File: src/rtl/add_accum_ctrl.sv
// Accumulates a valid/ready operand stream through an external adder and presents sum/overflow/count.
// Result valid the cycle after the last beat is accepted; input stalls while a result waits for out_ready.
module add_accum_ctrl #(
  parameter int N       = 4,
  parameter int COUNT_W = 4
) (
  input  logic               clk,
  input  logic               rst,
  input  logic               in_valid,
  output logic               in_ready,
  input  logic [N-1:0]       in_data,
  input  logic               in_last,
  output logic               out_valid,
  input  logic               out_ready,
  output logic [N-1:0]       out_sum,
  output logic               out_overflow,
  output logic [COUNT_W-1:0] out_count,
  output logic [N-1:0]       add_a,
  output logic [N-1:0]       add_b,
  output logic               add_cin,
  input  logic [N-1:0]       add_sum,
  input  logic               add_cout
);

  typedef enum logic [1:0] {
    IDLE  = 2'd0,
    ACCUM = 2'd1,
    DONE  = 2'd2
  } state_t;

  state_t               state_q, state_d;
  logic [N-1:0]         acc_q, acc_d;
  logic                 ovf_q, ovf_d;
  logic [COUNT_W-1:0]   cnt_q, cnt_d;
  logic                 in_xfer;
  logic                 out_xfer;

  assign in_ready     = (state_q != DONE);
  assign out_valid    = (state_q == DONE);
  assign in_xfer      = in_valid & in_ready;
  assign out_xfer     = out_valid & out_ready;

  assign out_sum      = acc_q;
  assign out_overflow = ovf_q;
  assign out_count    = cnt_q;

  // The adder always sees the running total plus whatever sits on the input bus.
  assign add_a        = acc_q;
  assign add_b        = in_data;
  assign add_cin      = 1'b0;

  always_comb begin
    state_d = state_q;
    acc_d   = acc_q;
    ovf_d   = ovf_q;
    cnt_d   = cnt_q;
    unique case (state_q)
      IDLE, ACCUM: begin
        if (in_xfer) begin
          acc_d = add_sum;
          ovf_d = ovf_q | add_cout;
          if (cnt_q != {COUNT_W{1'b1}}) begin
            cnt_d = cnt_q + COUNT_W'(1);
          end
          state_d = in_last ? DONE : ACCUM;
        end
      end
      DONE: begin
        if (out_xfer) begin
          acc_d   = '0;
          ovf_d   = 1'b0;
          cnt_d   = '0;
          state_d = IDLE;
        end
      end
      default: begin
        state_d = IDLE;
      end
    endcase
  end

  always_ff @(posedge clk or posedge rst) begin
    if (rst) begin
      state_q <= IDLE;
      acc_q   <= '0;
      ovf_q   <= 1'b0;
      cnt_q   <= '0;
    end else begin
      state_q <= state_d;
      acc_q   <= acc_d;
      ovf_q   <= ovf_d;
      cnt_q   <= cnt_d;
    end
  end

endmodule

File: config.mk
export PLATFORM = ihp-sg13g2
export DESIGN_NAME = add_accum_ctrl
export DESIGN_NICKNAME = d
export VERILOG_FILES = /design/src/rtl/add_accum_ctrl.sv
export SDC_FILE = /design/constraint.sdc
export NUM_CORES = 1
export LEC_CHECK = 0
export ABC_AREA = 1
export BUFFER_PORTS_ARGS = -buffer_cell sg13g2_buf_2
export CAP_MARGIN = 15
export CORE_AREA = 25 25 88 91
export DETAILED_ROUTE_END_ITERATION = 12
export DIE_AREA = 0 0 113 116
export GPL_TIMING_DRIVEN = 0
export PLACE_DENSITY = 0.62
export SETUP_SLACK_MARGIN = 0.2
export SYNTH_ARGS = -nofsm -noshare
export SYNTH_HDL_FRONTEND = slang
export SYNTH_SLANG_ARGS = --single-unit
File: constraint.sdc
create_clock -name clk -period 0.85 [get_ports clk]
set_input_delay 0.0425 -clock clk [delete_from_list [all_inputs] [get_ports clk]]
set_output_delay 0.0425 -clock clk [all_outputs]
set_load 0.05 [all_outputs]
-- Word-level counts from Yosys, hierarchy flattened
Cells that the tools add are included.
- add/subtract/negate cells: 1
- equality and inequality tests: 7
- mux-type cells: 13
- bitwise operators: 3
- reductions and logical operators: 6
- operators by type and width (operator ; count):
    two-way mux 4 bit ; 4
    case mux 4 bit (2 select lines) ; 2
    two-way mux 2 bit ; 3
    inequality test 2 bit, second input constant ; 3
    adder 4 x 1 -> 4 bit, second input constant ; 1
    inequality test 4 bit, second input constant ; 1
    case mux 2 bit (2 select lines) ; 1
    AND reduction 4 bit ; 1
    AND reduction 3 bit ; 1
    bitwise AND 1 bit ; 2
    == test 2 x 1 -> 1 bit, second input constant ; 1
    == test 2 bit, second input constant ; 1
    zero test 2 bit ; 1
    two-way mux 1 bit ; 2
    inequality test 2 x 1 -> 1 bit, second input constant ; 1
    case mux 1 bit (2 select lines) ; 1
    AND reduction 2 bit ; 1
    nonzero test 2 bit ; 1
    OR reduction 2 bit ; 1
    OR 1 bit ; 1
- register bits: 11
- input bits: 14
- output and inout port bits: 20
- logic and storage cells: 34

-- Logic depth before layout (Yosys ltp)
Gate-level depths: netlist of the first run.
- depth after elaboration: 4
- depth in mapped cells: 7
- depth with buffers taken out: 7

-- Worst setup path after synthesis of the first run
Ideal clock, no wire load.
- path kind: register -> register
- start point: register state_q[1]
- end point: register cnt_q[2] (netlist: out_count[2])
- setup time: 0.121 ns
- arrival time: 0.962 ns
- data required time: 0.729 ns
- path slack: -0.233 ns
- cell stages (with the launch flop): 8
- buffers on the path: 0
- clock period less this slack: 1.083 ns
- path through: dfrbpq_1 -> inv_4 -> nor2_2 -> inv_1 -> nand2_1 -> nor2_1 -> nand3_1 -> nand2_1
- longest elaborated chain between the ends: 4
- elaborated cells on any way between the ends: 13
- classes of those cells: 6 x eq/ne; 1 x mux; 2 x bitwise; 4 x reduce/logical
- RTL lines (item ; RTL line ; source):
    start: declaration ; 31 ; state_t state_q, state_d;
    start signal: assignment ; 89 ; state_q <= state_d;
    == test 2 bit * ; 39 ; assign out_valid = (state_q == DONE);
    named net out_valid ; 13 ; output logic out_valid,
    bitwise AND 1 bit ; 41 ; assign out_xfer = out_valid & out_ready;
    inequality test 2 x 1 -> 1 bit (no source line) ; n/a ;
    AND reduction 4 bit (no source line) ; n/a ;
    end signal: assignment ; 92 ; cnt_q <= cnt_d;
    end: declaration ; 34 ; logic [COUNT_W-1:0] cnt_q, cnt_d;
Mark *: on every way through the listed nets, which the timed path passes. The rest lies on a longest branch.
A chain may end at the register's enable or synchronous reset.

-- Worst setup path after layout of the first run
- start point: register state_q[1]
- end point: output in_ready
- longest elaborated chain between the ends: 1
- RTL lines (item ; RTL line ; source):
    inequality test 2 bit ; 38 ; assign in_ready = (state_q != DONE);
    end: declaration ; 10 ; output logic in_ready,
Every way passes these cells.

==> run metrics, run 1 <==
status completed; maximum clock path buffer count 2; # clock sinks 11; power density cells 1240 nW/um2; Setup WS pre-CTS -0.0590 ns; Port Buf Inserts 28; Buf+Inv Stages, Crit Path 4; Yosys reg bits 11; antenna cells 0; CTS H-Tree Depth 1; Critical Path Most Common Cell inv_4; max-fanout violation count 0; Die Width 113 um; syn nets 90; Worst EP required 0.81 ns; crit start category flip-flop; tap cells 0; io pins 34; Pwr Total 2.04 mW; Slowest-stage cell, CP dfrbpq_2; slew margin rel. 90.2%; worst-margin pin slew 0.245 ns; top post-synthesis cells by count nand2_1 (17), dfrbpq_1 (11), buf_1 (9); Routed WL 2770 um; unrepaired setup endpoints after global routing true; vias 590; Final Cycle Share 94.3%; hold crit path type in -> reg; DR WL/cell 21.8 um; starting density of the core 26.4%; Post-Syn Area 1060 um2; synth warn 1; CTS Buf Count 3; GPL Wtd Cong 0.540; total global-route track usage 2.91%; CTS tree built; Worst Setup End Kind primary output; Post-Place Cells 105; Yosys top cell by area dfrbpq_1; Final WS setup 0.0489 ns; Peak Freq 1250 MHz; full die area 13100 um2; max-cap viol count 0; min Tclk post-route 0.801 ns; nets@finish 142; crit-path leading delay family buffers and inverters; Mapped Cells 76; clock skew 0.00477 ns; mean number of vias per cell 4.65; syn_area_per_cell 13.9 um2; proportion of layout cells with a drive suffix above 1 44.1%; largest net degree at the start of global routing 9; worst stage delay on the critical path 0.23 ns; Synth top area share 50.9%; antenna-violating nets left 0; WS Path Type reg -> out; Pins Over Slew Limit 0; Clock Root Buffer buf_2; most numerous cell in the Yosys netlist nand2_1; detailed placement HPWL 2140 um; final core occ 41.2%; Fin. Hold Viols 0; clock slew at reported path FFs 0.07 ns; leakage 157 nW; Die Height 116 um; core box area 4010 um2; worst skew pair latency 0.17 ns; synth top area cells dfrbpq_1 (51%), nand2_1 (12%), buf_1 (6.2%); drt first pass iters 3; Layout area overhead 56.1%; gr ovfl total 0; Peak VDD IR 0.00718 V; final setup fails 0; Seq/Total Area, Yosys 50.9%; crit-path cells inv_4, nor2_2, buf_2, inv_4, buf_16; Initial DRC Count 39; initial antenna violation count 0; row cnt 17; DR DRC count 0; crit-path max FO 4; Synth cell types 18; WP data arrival 0.76 ns; first-pass GRT wire length 4080 um; Post-synth top flop dfrbpq_1; number of global-route vias before repair 623; final non-filler cell total 127
## stage by stage
step           cell area, um2  setup TNS [ns]  hold slack [ns]
6_report                 1650               0           0.0354
2_1_floorplan            1070          -0.592            0.124
3_5_place_dp             1330          -0.211            0.207
4_1_cts                  1550               0           0.0332
3_3_place_gp             1320          -0.196            0.204
5_1_grt                  1650         -0.0391           0.0297
## path summary, 6_finish.rpt
check                                start            to  slack (ns)  depth (start not counted)
worst max-delay path            state_q[1]      in_ready        0.05                          5
max in group asynchronous              rst      add_a[2]        0.40                          3
worst min-delay path             out_ready    state_q[1]        0.04                          2
worst max register to register  state_q[1]  out_count[0]        0.05                          7
worst min register to register  state_q[1]    state_q[0]        0.29                          1
min in group asynchronous              rst  out_overflow        0.13                          2
## layer usage
metal / vias up / GRT usage (%) / wire (um)
Metal1: 336 / - / -
Metal2: 248 / 6.79 / 1420
Metal3: 6 / 5.01 / 1310
Metal4: 0 / 0 / 31
Metal5: - / 0 / 0
## worst reg2reg max path, stage delays in order, from the launching register on
cell and delay, ns:
dfrbpq_2 0.23, inv_4 0.03, nor2_2 0.10, nand2_2 0.08
nand2b_2 0.08, nand2_2 0.08, nand2_1 0.04, nand2_1 0.04
## layout by cell type (no fill, tap or decap), drive strengths merged
master and n:
buf 59, nand2 19, dfrbpq 11, inv 11, nor2 7, nand3 5
o21ai 5, a21oi 4, nor2b 2, nand2b 2, nor3 1, tielo 1
## cell families (layout without fill, tap and decap cells)
| kind of cell | count (synthesis) | in the layout | share of synthesized area [%] |
|---|---|---|---|
| simple gates | 36 | 36 | 28.6 |
| buf+inv | 19 | 70 | 12.0 |
| flops | 11 | 11 | 50.9 |
| compound gates | 9 | 9 | 7.72 |
| other cells | 1 | 1 | 0.686 |
## repair_timing
action                     CTS  global route
hold buffers                 0             0
setup endpoints to repair   12            20
gates resized for setup      9            20
pin swaps                    9             0
setup buffers               17             1
## final cells by class
class / count / area, um2
Buffer: 9 / 65.3
Clock buffer: 3 / 27.2
Clock inverter: 1 / 5.44
Fill cell: 267 / 2360
Inverter: 10 / 67.1
Multi-Input combinational cell: 45 / 388
Sequential cell: 11 / 555
Tie cell: 1 / 7.26
Timing Repair Buffer: 47 / 535
## sequential cells by signal, indices dropped and copies added (netlist names)
signal,cells
add_a,4
out_count,4
out_overflow,1
state_q,2
## power breakdown
part / switching, mW / internal (mW)
logic: 0.516 / 0.387
clock network: 0.116 / 0.0744
registers: 0.0562 / 0.889
Power figures use the tool's default switching activity.
==> inputs of run 2 (changes only) <==
--- a/config.mk
+++ b/config.mk
@@ -12,7 +12,7 @@
 export DETAILED_ROUTE_END_ITERATION = 12
 export DIE_AREA = 0 0 113 116
 export GPL_TIMING_DRIVEN = 0
-export PLACE_DENSITY = 0.62
+export PLACE_DENSITY = 0.5
 export SETUP_SLACK_MARGIN = 0.2
 export SYNTH_ARGS = -nofsm -noshare
 export SYNTH_HDL_FRONTEND = slang
==> run metrics, run 2 (synthesis results as in run 1) <==
max-cap viol count 0 (unchanged); tap cells 0 (unchanged); status completed (unchanged); Layout area overhead 62.1% (was 56.1%); largest net degree at the start of global routing 9 (unchanged); register share of total power 46.0% (was 46.4%); full die area 13100 um2 (unchanged); Gate power share 45.2% (was 44.3%); Final Cycle Share 94.4% (was 94.3%); initial antenna violation count 0 (unchanged); clock slew at reported path FFs 0.07 ns (about the same); clock skew 0.00749 ns (was 0.00477 ns); DR WL/cell 23.2 um (was 21.8 um); hold crit path type in -> reg (unchanged); Fin. Hold Viols 0 (unchanged); CTS tree built (unchanged); Routed WL 2870 um (was 2770 um); Die Height 116 um (unchanged); power density cells 1210 nW/um2 (was 1240 nW/um2); total global-route track usage 2.96% (was 2.91%); WP data arrival 0.86 ns (was 0.76 ns); switching pwr 706 uW (was 688 uW); vias 619 (was 590); Worst EP required 0.90 ns (was 0.81 ns); gr ovfl total 0 (unchanged); antenna-violating nets left 0 (unchanged); mean number of vias per cell 4.99 (was 4.65); # clock sinks 11 (unchanged); Initial DRC Count 38 (was 39); unrepaired setup endpoints after global routing true (unchanged); maximum clock path buffer count 2 (unchanged); antenna cells 0 (unchanged); worst-margin pin slew 0.241 ns (was 0.245 ns); Internal Power 1.37 mW (was 1.35 mW); CTS H-Tree Depth 1 (unchanged); GPL Wtd Cong 0.526 (was 0.540); slew margin rel. 90.4% (was 90.2%); Die Width 113 um (unchanged); proportion of layout cells with a drive suffix above 1 48.4% (was 44.1%); final core occ 42.8% (was 41.2%); final setup fails 0 (unchanged); Port Buf Inserts 28 (unchanged); nets@finish 139 (was 142); crit-path max FO 6 (was 4); first-pass GRT wire length 4100 um (was 4080 um); row cnt 17 (unchanged); crit start category flip-flop (unchanged); CTS Hold Buffers Added 0 (unchanged); detailed placement HPWL 2200 um (was 2140 um); worst skew pair latency 0.17 ns (about the same); min Tclk post-route 0.802 ns (was 0.801 ns); Clock Root Buffer buf_2 (unchanged); Peak VDD IR 0.00692 V (was 0.00718 V); DR DRC count 0 (unchanged); Setup WS pre-CTS -0.0935 ns (was -0.0590 ns); setup TNS 0 ns (unchanged); Pins Over Slew Limit 0 (unchanged); Final WS setup 0.0478 ns (was 0.0489 ns); Clock power frac 8.8% (was 9.3%); starting density of the core 26.4% (unchanged); leading cell type in the layout, fill and taps excluded buf_2 (unchanged); Worst Setup End Kind flip-flop (was primary output); leakage 156 nW (was 157 nW); Peak Freq 1250 MHz (about the same); core box area 4010 um2 (unchanged); switching portion of total power 34.0% (was 33.8%); drt first pass iters 4 (was 3); max-fanout violation count 0 (unchanged); WS Path Type reg -> reg (was reg -> out); commonest cells after routing, fill and taps aside buf_2 (28), buf_1 (16), nand2_1 (14) (was buf_2 (25), buf_1 (22), nand2_1 (16)); Fill cells 258 (was 267); io pins 34 (unchanged); number of global-route vias before repair 621 (was 623); CTS Buf Count 3 (unchanged)
## run 2: cell count changes in the layout (fill, tap and decap cells not counted), moves of 2 or more
cell | previous run | this run
dfrbpq_2 | 9 | 6
buf_8 | 4 | 7
buf_4 | 7 | 3
dfrbpq_1 | 2 | 5
buf_1 | 22 | 16
nand2_1 | 16 | 14
buf_2 | 25 | 28
nand2_2 | 3 | 5
## run 2: critical path, stage by stage, from the launching register on
cell	delay [ns]
dfrbpq_2	0.23
inv_4	0.03
nor2_2	0.09
nand2_2	0.08
nand2b_2	0.08
nand2_2	0.09
nand2_1	0.05
nand2_1	0.04
## run 2: timing repair
item,CTS,global route
pin swaps,10,3
endpoints found under the hold margin,0,0
setup endpoints to repair,12,19
gates resized for setup,12,24
setup buffers,14,1
## run 2: cell type report
type,count,area (um2),share of cell area (%)
Buffer,9,65.3,3.81
Clock buffer,3,27.2,1.59
Clock inverter,1,5.44,0.317
Inverter,10,74.4,4.34
Multi-Input combinational cell,45,408,23.8
Sequential cell,11,550,32.1
Tie cell,1,7.26,0.423
Timing Repair Buffer,44,577,33.7
## run 2: path summary, 6_finish.rpt
kind | slack (ns) | from | to | cells after the start
hold / removal | 0.04 | out_ready | state_q[1] | 2
setup reg to reg | 0.05 | state_q[1] | out_count[1] | 7
max in group asynchronous | 0.38 | rst | add_a[1] | 3
setup / recovery | 0.05 | state_q[1] | out_count[1] | 7
min in group asynchronous | 0.16 | rst | out_count[0] | 2
hold reg to reg | 0.29 | state_q[1] | state_q[0] | 1
## run 2: layer usage
layer | global-route usage [%] | wire, um
Metal4 | 0 | 60
Metal5 | 0 | 0
Metal2 | 7.24 | 1510
Metal3 | 4.82 | 1300
## run 2: power groups by stage
stage / logic, mW / clock network [mW] / registers, mW
after detailed placement: 0.672 / 0 / 0.963
after CTS: 0.781 / 0.197 / 0.944
final: 0.939 / 0.183 / 0.955
after global routing: 0.998 / 0.218 / 0.965
after global placement: 0.665 / 0 / 0.958
after floorplan: 0.280 / 0 / 1.15
## run 2: per-stage QoR
stage	hold WS, ns	total power [mW]	instances	instance area, um2
detailed placement	0.205	1.63	105	1330
global route	0.0177	2.18	124	1710
CTS	0.0279	1.92	123	1550
global placement	0.210	1.62	104	1320
finish	0.0354	2.08	124	1710
floorplan	0.124	1.43	76	1070
==> inputs of run 3 (changes only) <==
--- a/config.mk
+++ b/config.mk
@@ -12,7 +12,8 @@
 export DETAILED_ROUTE_END_ITERATION = 12
 export DIE_AREA = 0 0 113 116
 export GPL_TIMING_DRIVEN = 0
-export PLACE_DENSITY = 0.5
+export PLACE_DENSITY = 0.61
+export RECOVER_POWER = 100
 export SETUP_SLACK_MARGIN = 0.2
 export SYNTH_ARGS = -nofsm -noshare
 export SYNTH_HDL_FRONTEND = slang
==> run metrics, run 3 (synthesis results as in run 1) <==
Die Height 116 um (unchanged); crit-path max FO 5 (was 6); max-cap viol count 0 (unchanged); Peak Freq 1270 MHz (was 1250 MHz); commonest cells after routing, fill and taps aside buf_1 (34), nand2_1 (16), buf_2 (13) (was buf_2 (28), buf_1 (16), nand2_1 (14)); Routed WL 2670 um (was 2870 um); full die area 13100 um2 (unchanged); Peak VDD IR 0.0123 V (was 0.00692 V); max-fanout violation count 0 (unchanged); maximum clock path buffer count 2 (unchanged); drt first pass iters 3 (was 4); WS Path Type reg -> reg (unchanged); DR WL/cell 21.7 um (was 23.2 um); min Tclk post-route 0.788 ns (was 0.802 ns); power density cells 1230 nW/um2 (was 1210 nW/um2); CTS Buf Count 3 (unchanged); GPL Wtd Cong 0.536 (was 0.526); mean number of vias per cell 4.57 (was 4.99); crit-path cells inv_4, nor2_2, nand2_2, nand2b_2, nand2_2, nand2_1, nand2_1 (unchanged); Final Cell Area 1610 um2 (was 1710 um2); vias 562 (was 619); clock slew at reported path FFs 0.07 ns (about the same); final setup fails 0 (unchanged); Die Width 113 um (unchanged); CTS tree built (unchanged); Clock Root Buffer buf_2 (unchanged); unrepaired setup endpoints after global routing true (unchanged); Final Cycle Share 92.7% (was 94.4%); Pins Over Slew Limit 0 (unchanged); nets@finish 138 (was 139); starting density of the core 26.4% (unchanged); row cnt 17 (unchanged); leakage 158 nW (was 156 nW); Port Buf Inserts 28 (unchanged); tap cells 0 (unchanged); Final WS setup 0.0624 ns (was 0.0478 ns); io pins 34 (unchanged); core box area 4010 um2 (unchanged); antenna cells 0 (unchanged); clock skew 0.0110 ns (was 0.00749 ns); Initial DRC Count 18 (was 38); Worst Setup End Kind flip-flop (unchanged); Fin. Hold Viols 0 (unchanged); slew margin rel. 90.4% (about the same); initial antenna violation count 0 (unchanged); total global-route track usage 2.95% (was 2.96%); status completed (unchanged); crit start category flip-flop (unchanged); Cell Area, Placed 1330 um2 (unchanged); number of global-route vias before repair 649 (was 621); Layout area overhead 52.5% (was 62.1%); leading cell type in the layout, fill and taps excluded buf_1 (was buf_2); hold crit path type in -> reg (unchanged); CTS H-Tree Depth 1 (unchanged); CTS Hold Buffers Added 0 (unchanged); final core occ 40.2% (was 42.8%); gr ovfl total 0 (unchanged); Worst EP required 0.90 ns (about the same); proportion of layout cells with a drive suffix above 1 30.1% (was 48.4%); first-pass GRT wire length 4160 um (was 4100 um); DR DRC count 0 (unchanged); antenna-violating nets left 0 (unchanged); WHS 0.0264 ns (was 0.0354 ns); WP data arrival 0.83 ns (was 0.86 ns); Slowest-stage cell, CP dfrbpq_2 (unchanged); detailed placement HPWL 2190 um (was 2200 um); worst-margin pin slew 0.240 ns (was 0.241 ns); # clock sinks 11 (unchanged); reg2reg setup slack 0.06 ns (was 0.05 ns); worst stage delay on the critical path 0.23 ns (about the same); largest net degree at the start of global routing 9 (unchanged); worst skew pair latency 0.17 ns (about the same); Setup WS pre-CTS -0.0716 ns (was -0.0935 ns)
[run 3: cell types whose count changed in the layout (fill, tap and decap cells not counted), sizes merged]
cell,delta
buf,-1
[run 3: layout make-up]
cell class              instances  area, um2
plain buffers                   9       65.3
clock buffers                   3       27.2
clock inverters                 1       5.44
fillers                       274       2400
inverters                      10       74.4
multi-input cells              45        388
flip-flops and latches         11        550
tie cells                       1       7.26
repair buffers                 43        495
[run 3: final timing paths]
| path | start | cells past startpoint | end |
|---|---|---|---|
| worst max register to register | state_q[1] | 7 | out_count[0] |
| worst max-delay path | state_q[1] | 7 | out_count[0] |
| max in group asynchronous | rst | 3 | add_a[0] |
| worst min register to register | state_q[1] | 1 | state_q[0] |
| min in group asynchronous | rst | 2 | out_count[0] |
| worst min-delay path | out_ready | 2 | state_q[1] |
[run 3: per-stage QoR]
| step | setup TNS [ns] | power [mW] | instances |
|---|---|---|---|
| global route | -0.0276 | 2.10 | 123 |
| global placement | -0.188 | 1.62 | 104 |
| detailed placement | -0.253 | 1.63 | 105 |
| floorplan | -0.592 | 1.43 | 76 |
| CTS | 0 | 1.92 | 122 |
| finish | 0 | 1.98 | 123 |
[run 3: layer usage]
layer | vias to the layer above | routed length (um) | global-route usage [%]
Metal1 | 328 | - | -
Metal5 | - | 0 | 0
Metal4 | 0 | 0 | 0
Metal3 | 0 | 1110 | 4.51
Metal2 | 234 | 1560 | 7.59
[run 3: report_power, final]
part,internal [mW],switching [mW]
registers,0.883,0.0551
logic,0.345,0.519
clock network,0.0742,0.108
total,1.30,0.682
[run 3: what timing repair did]
action                                  in CTS  in global routing
hold endpoints to repair                     0                  0
cloned                                       0                  0
setup buffers                               13                  1
pin swaps                                   10                  0
gates resized for setup                     11                 17
endpoints found under the setup margin      12                 20
[run 3: critical path: cells and delay by family (launching register included)]
| family | cells | cell delay, ns |
|---|---|---|
| simple gates | 6 | 0.40 |
| flops | 1 | 0.23 |
| buf+inv | 1 | 0.03 |
